### src/rtl/pc_sequencer.sv
// pc_sequencer: fetch/execute program-counter sequencer.
// It walks IDLE -> FETCH -> EXEC -> (FETCH | HALT). The PC, the fetched
// instruction and the retired count are registered. imem_req and halted
// decode directly from the state register.
module pc_sequencer #(
    parameter logic [31:0] RESET_PC = 32'h0000_0000,
    parameter logic [31:0] PC_STEP  = 32'd4
) (
    input  logic        i_clk,
    input  logic        i_rst,
    input  logic        i_start,
    input  logic        i_imem_ack,
    input  logic [31:0] i_imem_rdata,
    input  logic        i_exec_done,
    input  logic        i_redirect_valid,
    input  logic [31:0] i_redirect_target,
    input  logic        i_halt_req,
    output logic [31:0] o_pc_out,
    output logic        o_imem_req,
    output logic [31:0] o_imem_addr,
    output logic [31:0] o_instr,
    output logic        o_instr_valid,
    output logic        o_halted,
    output logic        o_misalign,
    output logic [31:0] o_retired
);

    typedef enum logic [1:0] {
        S_IDLE  = 2'd0,
        S_FETCH = 2'd1,
        S_EXEC  = 2'd2,
        S_HALT  = 2'd3
    } state_t;

    state_t      r_state;
    state_t      w_state_nxt;
    logic [31:0] r_pc;
    logic [31:0] r_instr;
    logic        r_instr_valid;
    logic        r_misalign;
    logic [31:0] r_retired;

    logic        w_ack_taken;
    logic        w_done_taken;
    logic        w_bad_target;
    logic [31:0] w_next_pc;

    // Handshakes count only in the state that owns them. Inputs in any other state are ignored.
    assign w_ack_taken  = (r_state == S_FETCH) && i_imem_ack;
    assign w_done_taken = (r_state == S_EXEC) && i_exec_done;
    assign w_bad_target = i_redirect_valid && (i_redirect_target[1:0] != 2'b00);
    assign w_next_pc    = i_redirect_valid ? i_redirect_target : (r_pc + PC_STEP);

    // State register
    always_ff @(posedge i_clk) begin
        if (i_rst) r_state <= S_IDLE;
        else       r_state <= w_state_nxt;
    end

    // Next-state logic. A misaligned redirect wins over halt_req, and halt_req wins over a normal fetch.
    always_comb begin
        w_state_nxt = r_state;
        case (r_state)
            S_IDLE:  if (i_start) w_state_nxt = S_FETCH;
            S_FETCH: if (i_imem_ack) w_state_nxt = S_EXEC;
            S_EXEC: begin
                if (i_exec_done) begin
                    if (w_bad_target || i_halt_req) w_state_nxt = S_HALT;
                    else                            w_state_nxt = S_FETCH;
                end
            end
            S_HALT:  w_state_nxt = S_HALT;
            default: w_state_nxt = S_IDLE;
        endcase
    end

    // Datapath registers: PC, latched instruction, valid pulse, sticky misalign flag and retire counter
    always_ff @(posedge i_clk) begin
        if (i_rst) begin
            r_pc          <= RESET_PC;
            r_instr       <= 32'h0;
            r_instr_valid <= 1'b0;
            r_misalign    <= 1'b0;
            r_retired     <= 32'h0;
        end else begin
            r_instr_valid <= w_ack_taken;
            if (w_ack_taken) r_instr <= i_imem_rdata;
            if (w_done_taken) begin
                r_retired <= r_retired + 32'd1;
                // A misaligned redirect keeps the PC of the offending instruction.
                if (w_bad_target) r_misalign <= 1'b1;
                else              r_pc       <= w_next_pc;
            end
        end
    end

    assign o_pc_out      = r_pc;
    assign o_imem_addr   = r_pc;
    assign o_imem_req    = (r_state == S_FETCH);
    assign o_halted      = (r_state == S_HALT);
    assign o_instr       = r_instr;
    assign o_instr_valid = r_instr_valid;
    assign o_misalign    = r_misalign;
    assign o_retired     = r_retired;

endmodule

### config.mk
export PLATFORM = ihp-sg13g2
export DESIGN_NAME = pc_sequencer
export DESIGN_NICKNAME = d
export VERILOG_FILES = /design/src/rtl/pc_sequencer.sv
export SDC_FILE = /design/constraint.sdc
export NUM_CORES = 1
export LEC_CHECK = 0
export BUFFER_PORTS_ARGS = -buffer_cell sg13g2_buf_2
export CORE_MARGIN = 20
export CORE_UTILIZATION = 46
export CTS_CLUSTER_DIAMETER = 50
export DETAILED_ROUTE_END_ITERATION = 12
export HOLD_SLACK_MARGIN = 0.05
export PLACE_DENSITY = 0.78
export RECOVER_POWER = 100
export SYNTH_ARGS = -nofsm -noshare
export SYNTH_HDL_FRONTEND = slang
export SYNTH_SLANG_ARGS = --single-unit
export TNS_END_PERCENT = 30
### constraint.sdc
create_clock -name i_clk -period 1.2 [get_ports i_clk]
set_input_delay 0.18 -clock i_clk [delete_from_list [all_inputs] [get_ports i_clk]]
set_output_delay 0.18 -clock i_clk [all_outputs]
set_load 0.005 [all_outputs]
==> flow_summary.json, run 1 <==
{
  "drtPass1Iterations": 4,
  "path_clk_slew_ns": 0.03,
  "hold_path.class": "primary input to flop",
  "die_w_um": 184,
  "power_density_mw_per_mm2": 585,
  "rr_startpoint": "o_retired[0]",
  "core.rowCount": 37,
  "drc": 0,
  "die_height_um": 184,
  "skew_ns": 0.00724,
  "drive_above_1_share_pct": 16.7,
  "cts_buffers": 17,
  "cp.arrival_ns": 1.43,
  "fin_crit_ns": 1.26,
  "cap_violations": 0,
  "post_drt_via_cell_ratio": 5.31,
  "p_int_mw": 6.84,
  "worstMarginPinSlew_ns": 0.235,
  "top_layer_used": "Metal5",
  "p_sw_mw": 1.28,
  "critPathMaxStageDelay_ns": 0.19,
  "dieArea_mm2": 0.0338,
  "period_share_pct": 105,
  "max_slew_margin_pct": 90.6,
  "synth.avg_cell_area_um2": 16.0,
  "path_cells": "nand4_1, buf_4, nor3_2, buf_1, nand4_1, buf_4, nor3_2, mux2_1",
  "ioPinCount": 203,
  "crit_type": "flop to flop",
  "grt_use_total_pct": 9.50,
  "route.metal3.wl_mm": 9.77,
  "synth_area_mm2": 0.00951,
  "ys_ff_latch": 100,
  "htree_levels": 4,
  "synthCells": 594,
  "clock_latency_ns": 0.29,
  "diodes": 0,
  "clockPowerShare_pct": 38.0,
  "vdd_drop_max_mv": 12.7,
  "fmax_mhz": 794,
  "cts_buffer_depth": 2,
  "gp_congestion": 0.563,
  "synth-seq-area-share_pct": 51.5,
  "worst_hold_slack_ns": 0.0653,
  "status": "finished with violations",
  "io_buffers": 202,
  "cts_sinks": 100,
  "dpl.cell_count": 957,
  "rrSetupSlack_ns": -0.06,
  "nets": 1084,
  "vias": 5452,
  "overflow": 0,
  "violations": "max-fanout violations, negative setup slack",
  "core-area_mm2": 0.0201,
  "syn_to_final_growth_pct": 45.9,
  "reg2regPathDepth": 8,
  "synthDistinctLibCells": 32,
  "wl_metal4_mm": 1.04,
  "dpl.hpwl_mm": 19.8,
  "p_leak_nw": 462,
  "slew_viol_final": 0,
  "antenna_found_initial": 0,
  "rr_endpoint": "o_retired[16]",
  "crit_path_start_kind": "flop",
  "routedWlPerCell_um": 24.2,
  "grt_pass1_vias": 5343,
  "wl_metal2_mm": 14.0,
  "ant_nets": 0,
  "cts-root-buf": "buf_8",
  "synth_area_leaders": "dfrbpq_1 (52%), a22oi_1 (5.0%), buf_1 (4.8%)",
  "cts_tree": "built",
  "nWellTaps": 0,
  "yosysTopAreaCell": "dfrbpq_1",
  "drv_fanout": 1,
  "synth_top_area_share_pct": 51.5,
  "rsz0062_at_grt": "true",
  "worstHoldStart": "i_imem_rdata[4]",
  "cp-end-kind": "flop",
  "setup_viol": 17,
  "pwr-share-comb_pct": 5.0,
  "setup_ws_ns": -0.0596,
  "cp.required_ns": 1.37,
  "grt_pass1_wl_mm": 36.5,
  "finalNonFillerCells": 1026,
  "grt_max_degree": 17,
  "hold_depth": 3,
  "cp_slowest_cell": "dfrbpq_2",
  "min_to": "o_instr[4]",
  "routed_wl_mm": 24.8,
  "p_sw_share_pct": 15.7,
  "finalHoldViolCount": 0,
  "path_max_fanout": 7,
  "start_util_pct": 47.4,
  "drtIter0Drc": 385,
  "seqPwrFrac_pct": 57.0,
  "ys_warn_count": 1
}
[final cells by class]
| class | count | area [um2] |
|---|---|---|
| Clock inverter | 12 | 65.3 |
| Timing Repair Buffer | 375 | 3230 |
| Tie cell | 100 | 726 |
| Inverter | 51 | 278 |
| Sequential cell | 100 | 4910 |
| Clock buffer | 20 | 771 |
| Multi-Input combinational cell | 368 | 3890 |
| Fill cell | 1048 | 6200 |
[how the worst max path moves through the flow]
stage	startpoint	to	slack, ns	cells after the start
floorplan	o_imem_addr[6]	o_imem_addr[21]	-0.007	7
global placement	o_imem_addr[6]	o_imem_addr[31]	-0.08	6
detailed placement	i_exec_done	o_imem_addr[3]	-0.13	9
CTS	o_retired[3]	o_retired[7]	-0.04	8
global route	o_retired[0]	o_retired[14]	-0.14	9
finish	o_retired[0]	o_retired[16]	-0.06	8
[placed cells by master (no fill, tap or decap), types with 6 or more instances in the layout]
master         instances
buf_1                242
buf_2                103
tiehi                100
dfrbpq_1              92
inv_1                 63
nor2_1                44
a22oi_1               44
o21ai_1               34
nand3_1               32
nand4_1               28
nand2_1               28
a21oi_1               20
xor2_1                18
dlygate4sd3_1         18
buf_16                16
xnor2_1               15
buf_4                 10
and2_1                 9
a21o_1                 9
nor3_1                 8
dfrbpq_2               8
nor2b_1                7
nor3_2                 7
or3_1                  7
or2_1                  7
buf_8                  6
[power groups by stage]
| stage | Sequential, mW | Combinational [mW] | Clock [mW] |
|---|---|---|---|
| floorplan | 4.67 | 0.153 | 0 |
| detailed placement | 4.67 | 0.360 | 0 |
| global route | 4.63 | 0.445 | 3.26 |
| global placement | 4.67 | 0.355 | 0 |
| CTS | 4.63 | 0.402 | 3.14 |
| finish | 4.63 | 0.404 | 3.09 |
[state kept, by name, indices dropped and copies added, names as in the netlist]
| name | count |
|---|---|
| o_imem_addr | 32 |
| o_misalign | 1 |
| o_instr_valid | 1 |
| o_retired | 32 |
| o_instr | 32 |
| r_state | 2 |
[cell usage after synthesis]
cell type / instances
o21ai_1: 34
xor2_1: 18
nand2b_1: 4
nand2_1: 30
a21oi_1: 25
a221oi_1: 4
and4_1: 5
nor4_2: 1
nor2b_2: 1
or4_1: 5
inv_1: 51
a22oi_1: 44
nor2_1: 49
xnor2_1: 15
nor2b_1: 8
and2_1: 9
nand4_1: 28
dfrbpq_1: 100
mux2_1: 5
or3_1: 7
or2_1: 7
buf_4: 1
nand3_1: 32
a21o_1: 9
and3_1: 4
buf_2: 10
nor3_1: 12
tiehi: 1
nand3b_1: 3
nor3_2: 3
buf_1: 63
nor4_1: 6
[what timing repair did]
item                                   CTS  global route
setup endpoints to repair               54            90
setup buffers                            9            12
pin swaps                               10            25
endpoints found under the hold margin   18             0
resized for setup                       17            36
hold buffers                            18             0
[layer usage]
metal,global-route usage (%),up-vias
Metal3,13.2,169
Metal5,0,-
Metal2,26.1,2429
Metal4,0.282,2
Metal1,-,2852
[through the flow]
step                      power (mW)  setup WS (ns)  TNS [ns]  util (%)  cell area [um2]
after floorplan                 4.82       -0.00720   -0.0189         -            10200
after global placement          5.02        -0.0789     -1.53      62.8            12600
after detailed placement        5.03         -0.132     -3.67      62.8            12600
after CTS                       8.17        -0.0447    -0.358      69.2            13900
after global routing            8.33         -0.138     -5.63      69.1            13900
final                           8.12        -0.0596    -0.341      69.1            13900
[cell families after synthesis]
family                    share of synthesized area [%]
and+or+nand+nor                                    21.1
muxes                                             0.955
other                                            0.0764
AOI/OAI and AO/OA                                  12.5
xor gates and xnor gates                           5.04
buffers and inverters                              8.84
DFF                                                51.5
[worst max-delay path, delay by kind of cell, from the launching register on]
family | cells | cell delay [ns]
DFF | 1 | 0.19
and+or+nand+nor | 4 | 0.44
buffers and inverters | 3 | 0.34
muxes | 1 | 0.17
(Power assumes the default switching activity.)
==> run 2: changes to the inputs <==
Settings changed: SKIP_LAST_GASP set to 1.
==> run 2 against run 1 <==
The flow still finishes with violations (max-fanout violations, negative setup slack); clock skew about the same; maximum frequency rose by 1.7%; total power down 0.12%.
==> flow_summary.json, run 2 (synthesis gave the netlist of run 1 again) <==
{
  "core.rowCount": 37,
  "cp.required_ns": 1.38,
  "drtIter0Drc": 391,
  "status": "finished with violations",
  "dpl.hpwl_mm": 19.8,
  "nWellTaps": 0,
  "die_height_um": 184,
  "final_util_pct": 68.3,
  "p_total_mw": 8.11,
  "drv_fanout": 1,
  "drtPass1Iterations": 4,
  "overflow": 0,
  "nets": 1078,
  "post_drt_via_cell_ratio": 5.24,
  "core-area_mm2": 0.0201,
  "nFillCells": 1066,
  "cts_buffers": 17,
  "vias": 5343,
  "cp-end-kind": "flop",
  "rrSetupSlack_ns": -0.04,
  "diodes": 0,
  "fin_crit_ns": 1.24,
  "worstMarginPinSlew_ns": 0.239,
  "crit_type": "flop to flop",
  "path_max_fanout": 4,
  "fmax_mhz": 807,
  "rsz0062_at_grt": "true",
  "ioPinCount": 203,
  "rr_endpoint": "o_imem_addr[29]",
  "path_clk_slew_ns": 0.03,
  "drive_above_1_share_pct": 14.3,
  "cts_sinks": 100,
  "htree_levels": 4,
  "syn_to_final_growth_pct": 44.2,
  "hold_depth": 3,
  "min_to": "o_instr[14]",
  "grt_pass1_wl_mm": 36.5,
  "skew_ns": 0.00762,
  "cts_tree": "built",
  "layout.cells.most_common": "buf_1",
  "wl_metal2_mm": 14.0,
  "wl_metal4_um": 859,
  "reg2regPathDepth": 6,
  "antenna_found_initial": 0,
  "pwr-share-comb_pct": 4.9,
  "slew_viol_final": 0,
  "multiInputGateArea_mm2": 0.00383,
  "p_sw_share_pct": 15.7,
  "final_cell_mix": "buf_1 (247), tiehi (100), buf_2 (94), dfrbpq_1 (94), inv_1 (63)",
  "drc": 0,
  "die_w_um": 184,
  "p_int_mw": 6.84,
  "p_sw_mw": 1.27,
  "ant_nets": 0,
  "grt_pass1_vias": 5332,
  "period_share_pct": 103,
  "seqPwrFrac_pct": 57.1,
  "hold_path.class": "primary input to flop",
  "routedWlPerCell_um": 24.2,
  "route.metal3.wl_mm": 9.73,
  "setup_ws_ns": -0.0388,
  "violations": "max-fanout violations, negative setup slack",
  "cap_violations": 0,
  "finalHoldViolCount": 0,
  "max_slew_margin_pct": 90.5,
  "cts_buffer_depth": 2,
  "p_leak_nw": 466,
  "rr_startpoint": "o_imem_addr[25]",
  "crit_path_start_kind": "flop",
  "start_util_pct": 47.4,
  "io_buffers": 202,
  "clock_latency_ns": 0.29,
  "power_density_mw_per_mm2": 591,
  "grt_use_total_pct": 9.50,
  "setup_viol": 9,
  "dieArea_mm2": 0.0338,
  "worstHoldStart": "i_imem_rdata[14]",
  "cts-root-buf": "buf_8",
  "routed_wl_mm": 24.6,
  "clockPowerShare_pct": 38.0,
  "seq_area_mm2": 0.00491,
  "cp.arrival_ns": 1.42,
  "gp_congestion": 0.563,
  "grt_max_degree": 17,
  "vdd_drop_max_mv": 9.46
}
run 2: worst max-delay path, cell delays in order (launching register included):
cell	delay, ns
dfrbpq_1	0.22
nand4_1	0.15
or4_1	0.27
buf_1	0.11
nor3_2	0.11
and4_1	0.18
or3_1	0.07
run 2: final cells by class:
type / count / share of cell area (%)
Clock buffer: 20 / 5.62
Clock inverter: 12 / 0.476
Multi-Input combinational cell: 368 / 27.9
Inverter: 51 / 2.02
Timing Repair Buffer: 369 / 22.9
Tie cell: 100 / 5.29
Sequential cell: 100 / 35.8
run 2: power by group through the flow:
stage	combinational (mW)	sequential, mW	clock (mW)
2_1_floorplan	0.153	4.67	0
3_3_place_gp	0.355	4.67	0
3_5_place_dp	0.360	4.67	0
4_1_cts	0.401	4.63	3.14
5_1_grt	0.439	4.63	3.26
6_report	0.399	4.63	3.08
run 2: per-layer routing:
metal	GRT usage [%]	up-vias	share of wire, %
Metal1	-	2839	-
Metal2	26.1	2357	57
Metal3	13.2	147	40
Metal4	0.282	0	3.5
Metal5	0	-	0
run 2: timing repair:
action,4_1_cts,5_1_grt
cloned,0,0
resized for setup,15,11
setup buffers,9,4
hold buffers,18,0
endpoints found under the hold margin,18,0
endpoints found under the setup margin,54,92
pin swaps,6,8
run 2: through the flow:
| step | setup slack, ns | instance area, um2 | TNS [ns] | hold slack (ns) | instances |
|---|---|---|---|---|---|
| 6_report | -0.0388 | 13700 | -0.214 | 0.0663 | 1020 |
| 5_1_grt | -0.122 | 13700 | -5.89 | 0.0546 | 1020 |
| 4_1_cts | -0.0457 | 13900 | -0.688 | 0.0501 | 1016 |
| 3_5_place_dp | -0.132 | 12600 | -3.67 | 0.279 | 957 |
| 3_3_place_gp | -0.0789 | 12600 | -1.53 | 0.274 | 957 |
| 2_1_floorplan | -0.00720 | 10200 | -0.0189 | 0.271 | 693 |
run 2: worst max path at each step:
stage,start,to
final,o_imem_addr[25],o_imem_addr[29]
after global routing,o_retired[0],o_retired[24]
after global placement,o_imem_addr[6],o_imem_addr[31]
after CTS,o_retired[3],o_retired[7]
after detailed placement,i_exec_done,o_imem_addr[3]
after floorplan,o_imem_addr[6],o_imem_addr[21]
==> run 3: changes to the inputs <==
Settings changed: GPL_TIMING_DRIVEN set to 0.
==> run 3 against run 2 <==
Largest power group unchanged; cell area is 1.8% higher; the flow still finishes with violations (max-fanout violations, negative setup slack); critical path depth is 1 higher; largest cell class unchanged; non-clock buffer count is 4 higher; sequential power hardly changed.
==> flow_summary.json, run 3 (synthesis gave the netlist of run 1 again) <==
{
  "drtPass1Iterations": 5,
  "worst_hold_slack_ns": 0.0713,
  "drv_fanout": 1,
  "crit_path_start_kind": "flop",
  "core.rowCount": 37,
  "diodes": 0,
  "grt_use_total_pct": 9.89,
  "drtIter0Drc": 453,
  "cp.required_ns": 1.37,
  "power_density_mw_per_mm2": 584,
  "dieArea_mm2": 0.0338,
  "core-area_mm2": 0.0201,
  "fin_crit_ns": 1.29,
  "io_buffers": 200,
  "worstMarginPinSlew_ns": 0.415,
  "drc": 0,
  "antenna_found_initial": 0,
  "min_to": "o_instr[7]",
  "grt_busiest_layer": "Metal2",
  "setup_ws_ns": -0.0913,
  "final_util_pct": 69.5,
  "routedWlPerCell_um": 25.6,
  "violations": "max-fanout violations, negative setup slack",
  "drive_above_1_share_pct": 22.1,
  "vdd_drop_max_mv": 7.00,
  "nWellTaps": 0,
  "syn_to_final_growth_pct": 46.8,
  "rr_endpoint": "o_retired[16]",
  "max_slew_margin_pct": 83.5,
  "cap_violations": 0,
  "path_clk_slew_ns": 0.03,
  "status": "finished with violations",
  "crit_type": "flop to flop",
  "grt_use_metal4_pct": 0.175,
  "path_max_fanout": 8,
  "period_share_pct": 108,
  "rr_startpoint": "o_retired[8]",
  "metal2_usage_pct": 27.3,
  "hold_path.class": "primary input to flop",
  "grt_max_degree": 17,
  "cts_sinks": 100,
  "dpl.hpwl_mm": 19.5,
  "fmax_mhz": 774,
  "overflow": 0,
  "cts_buffer_depth": 2,
  "die_w_um": 184,
  "hold_depth": 3,
  "start_util_pct": 47.4,
  "vias": 5558,
  "ant_nets": 0,
  "finalHoldViolCount": 0,
  "layout.cells.most_common": "buf_1",
  "grt_pass1_wl_mm": 37.5,
  "rrSetupSlack_ns": -0.09,
  "cts_buffers": 17,
  "nets": 1082,
  "worstHoldStart": "i_imem_rdata[7]",
  "skew_ns": 0.0109,
  "htree_levels": 4,
  "use_metal3_pct": 13.7,
  "routed_wl_mm": 26.2,
  "post_drt_via_cell_ratio": 5.43,
  "reg2regPathDepth": 7,
  "rsz0062_at_grt": "true",
  "cp-end-kind": "flop",
  "cp.arrival_ns": 1.47,
  "ioPinCount": 203,
  "cts-root-buf": "buf_8",
  "slew_viol_final": 0,
  "setup_viol": 31,
  "die_height_um": 184,
  "cts_tree": "built",
  "grt_pass1_vias": 5228,
  "final_cell_mix": "buf_1 (182), buf_2 (160), tiehi (100)",
  "p_leak_nw": 470,
  "clock_latency_ns": 0.30,
  "p_total_mw": 8.16,
  "gp_congestion": 0.561
}
-- run 3: cell types whose count changed in the layout (fill, tap and decap cells not counted), moves of 4 or more --
cell           delta
buf_2            +66
dfrbpq_2         +12
buf_4             -5
dlygate4sd3_1     +4
buf_8             +4
buf_1            -65
dfrbpq_1         -12
-- run 3: how the worst max path moves through the flow --
stage	end	startpoint	slack, ns
2_1_floorplan	o_imem_addr[21]	o_imem_addr[6]	-0.007
3_3_place_gp	o_retired[22]	r_state[0]	-0.24
3_5_place_dp	o_imem_addr[17]	r_state[0]	-0.44
4_1_cts	o_retired[28]	r_state[0]	-0.10
5_1_grt	o_retired[16]	o_retired[8]	-0.17
6_report	o_retired[16]	o_retired[8]	-0.09
-- run 3: routing by layer --
metal	routed length [um]	vias up
Metal5	0	-
Metal4	1280	0
Metal1	-	2846
Metal2	14700	2488
Metal3	10200	224
-- run 3: area by class of cell --
cell class / instances / area, um2
Clock inverter: 12 / 65.3
Fill cell: 993 / 6120
Sequential cell: 100 / 4930
Multi-Input combinational cell: 368 / 3840
Buffer: 69 / 552
Timing Repair Buffer: 304 / 2800
Clock buffer: 20 / 771
Tie cell: 100 / 726
Inverter: 51 / 278
-- run 3: report_power, final --
| part | internal [mW] | switching [mW] |
|---|---|---|
| clock network | 2.05 | 1.04 |
| registers | 4.61 | 0.0277 |
| logic | 0.195 | 0.227 |
-- run 3: repair_timing --
item	4_1_cts	5_1_grt
setup endpoints to repair	85	80
hold buffers	11	11
setup buffers	47	11
pin swaps	19	9
resized for setup	56	11
hold endpoints to repair	11	11
-- run 3: metrics by stage --
step	area (um2)	setup slack, ns	setup TNS, ns	instances
after floorplan	10200	-0.00720	-0.0189	693
after global placement	12100	-0.244	-9.60	893
after detailed placement	12200	-0.444	-16.06	917
after CTS	13800	-0.101	-2.98	1004
after global routing	14000	-0.168	-5.33	1024
final	14000	-0.0913	-1.07	1024
-- run 3: worst max-delay path, cell delays in order (launching register included) --
cell	delay, ns
dfrbpq_1	0.22
and3_2	0.19
and4_1	0.17
buf_8	0.10
nand4_1	0.11
buf_2	0.14
nor3_2	0.08
mux2_1	0.17
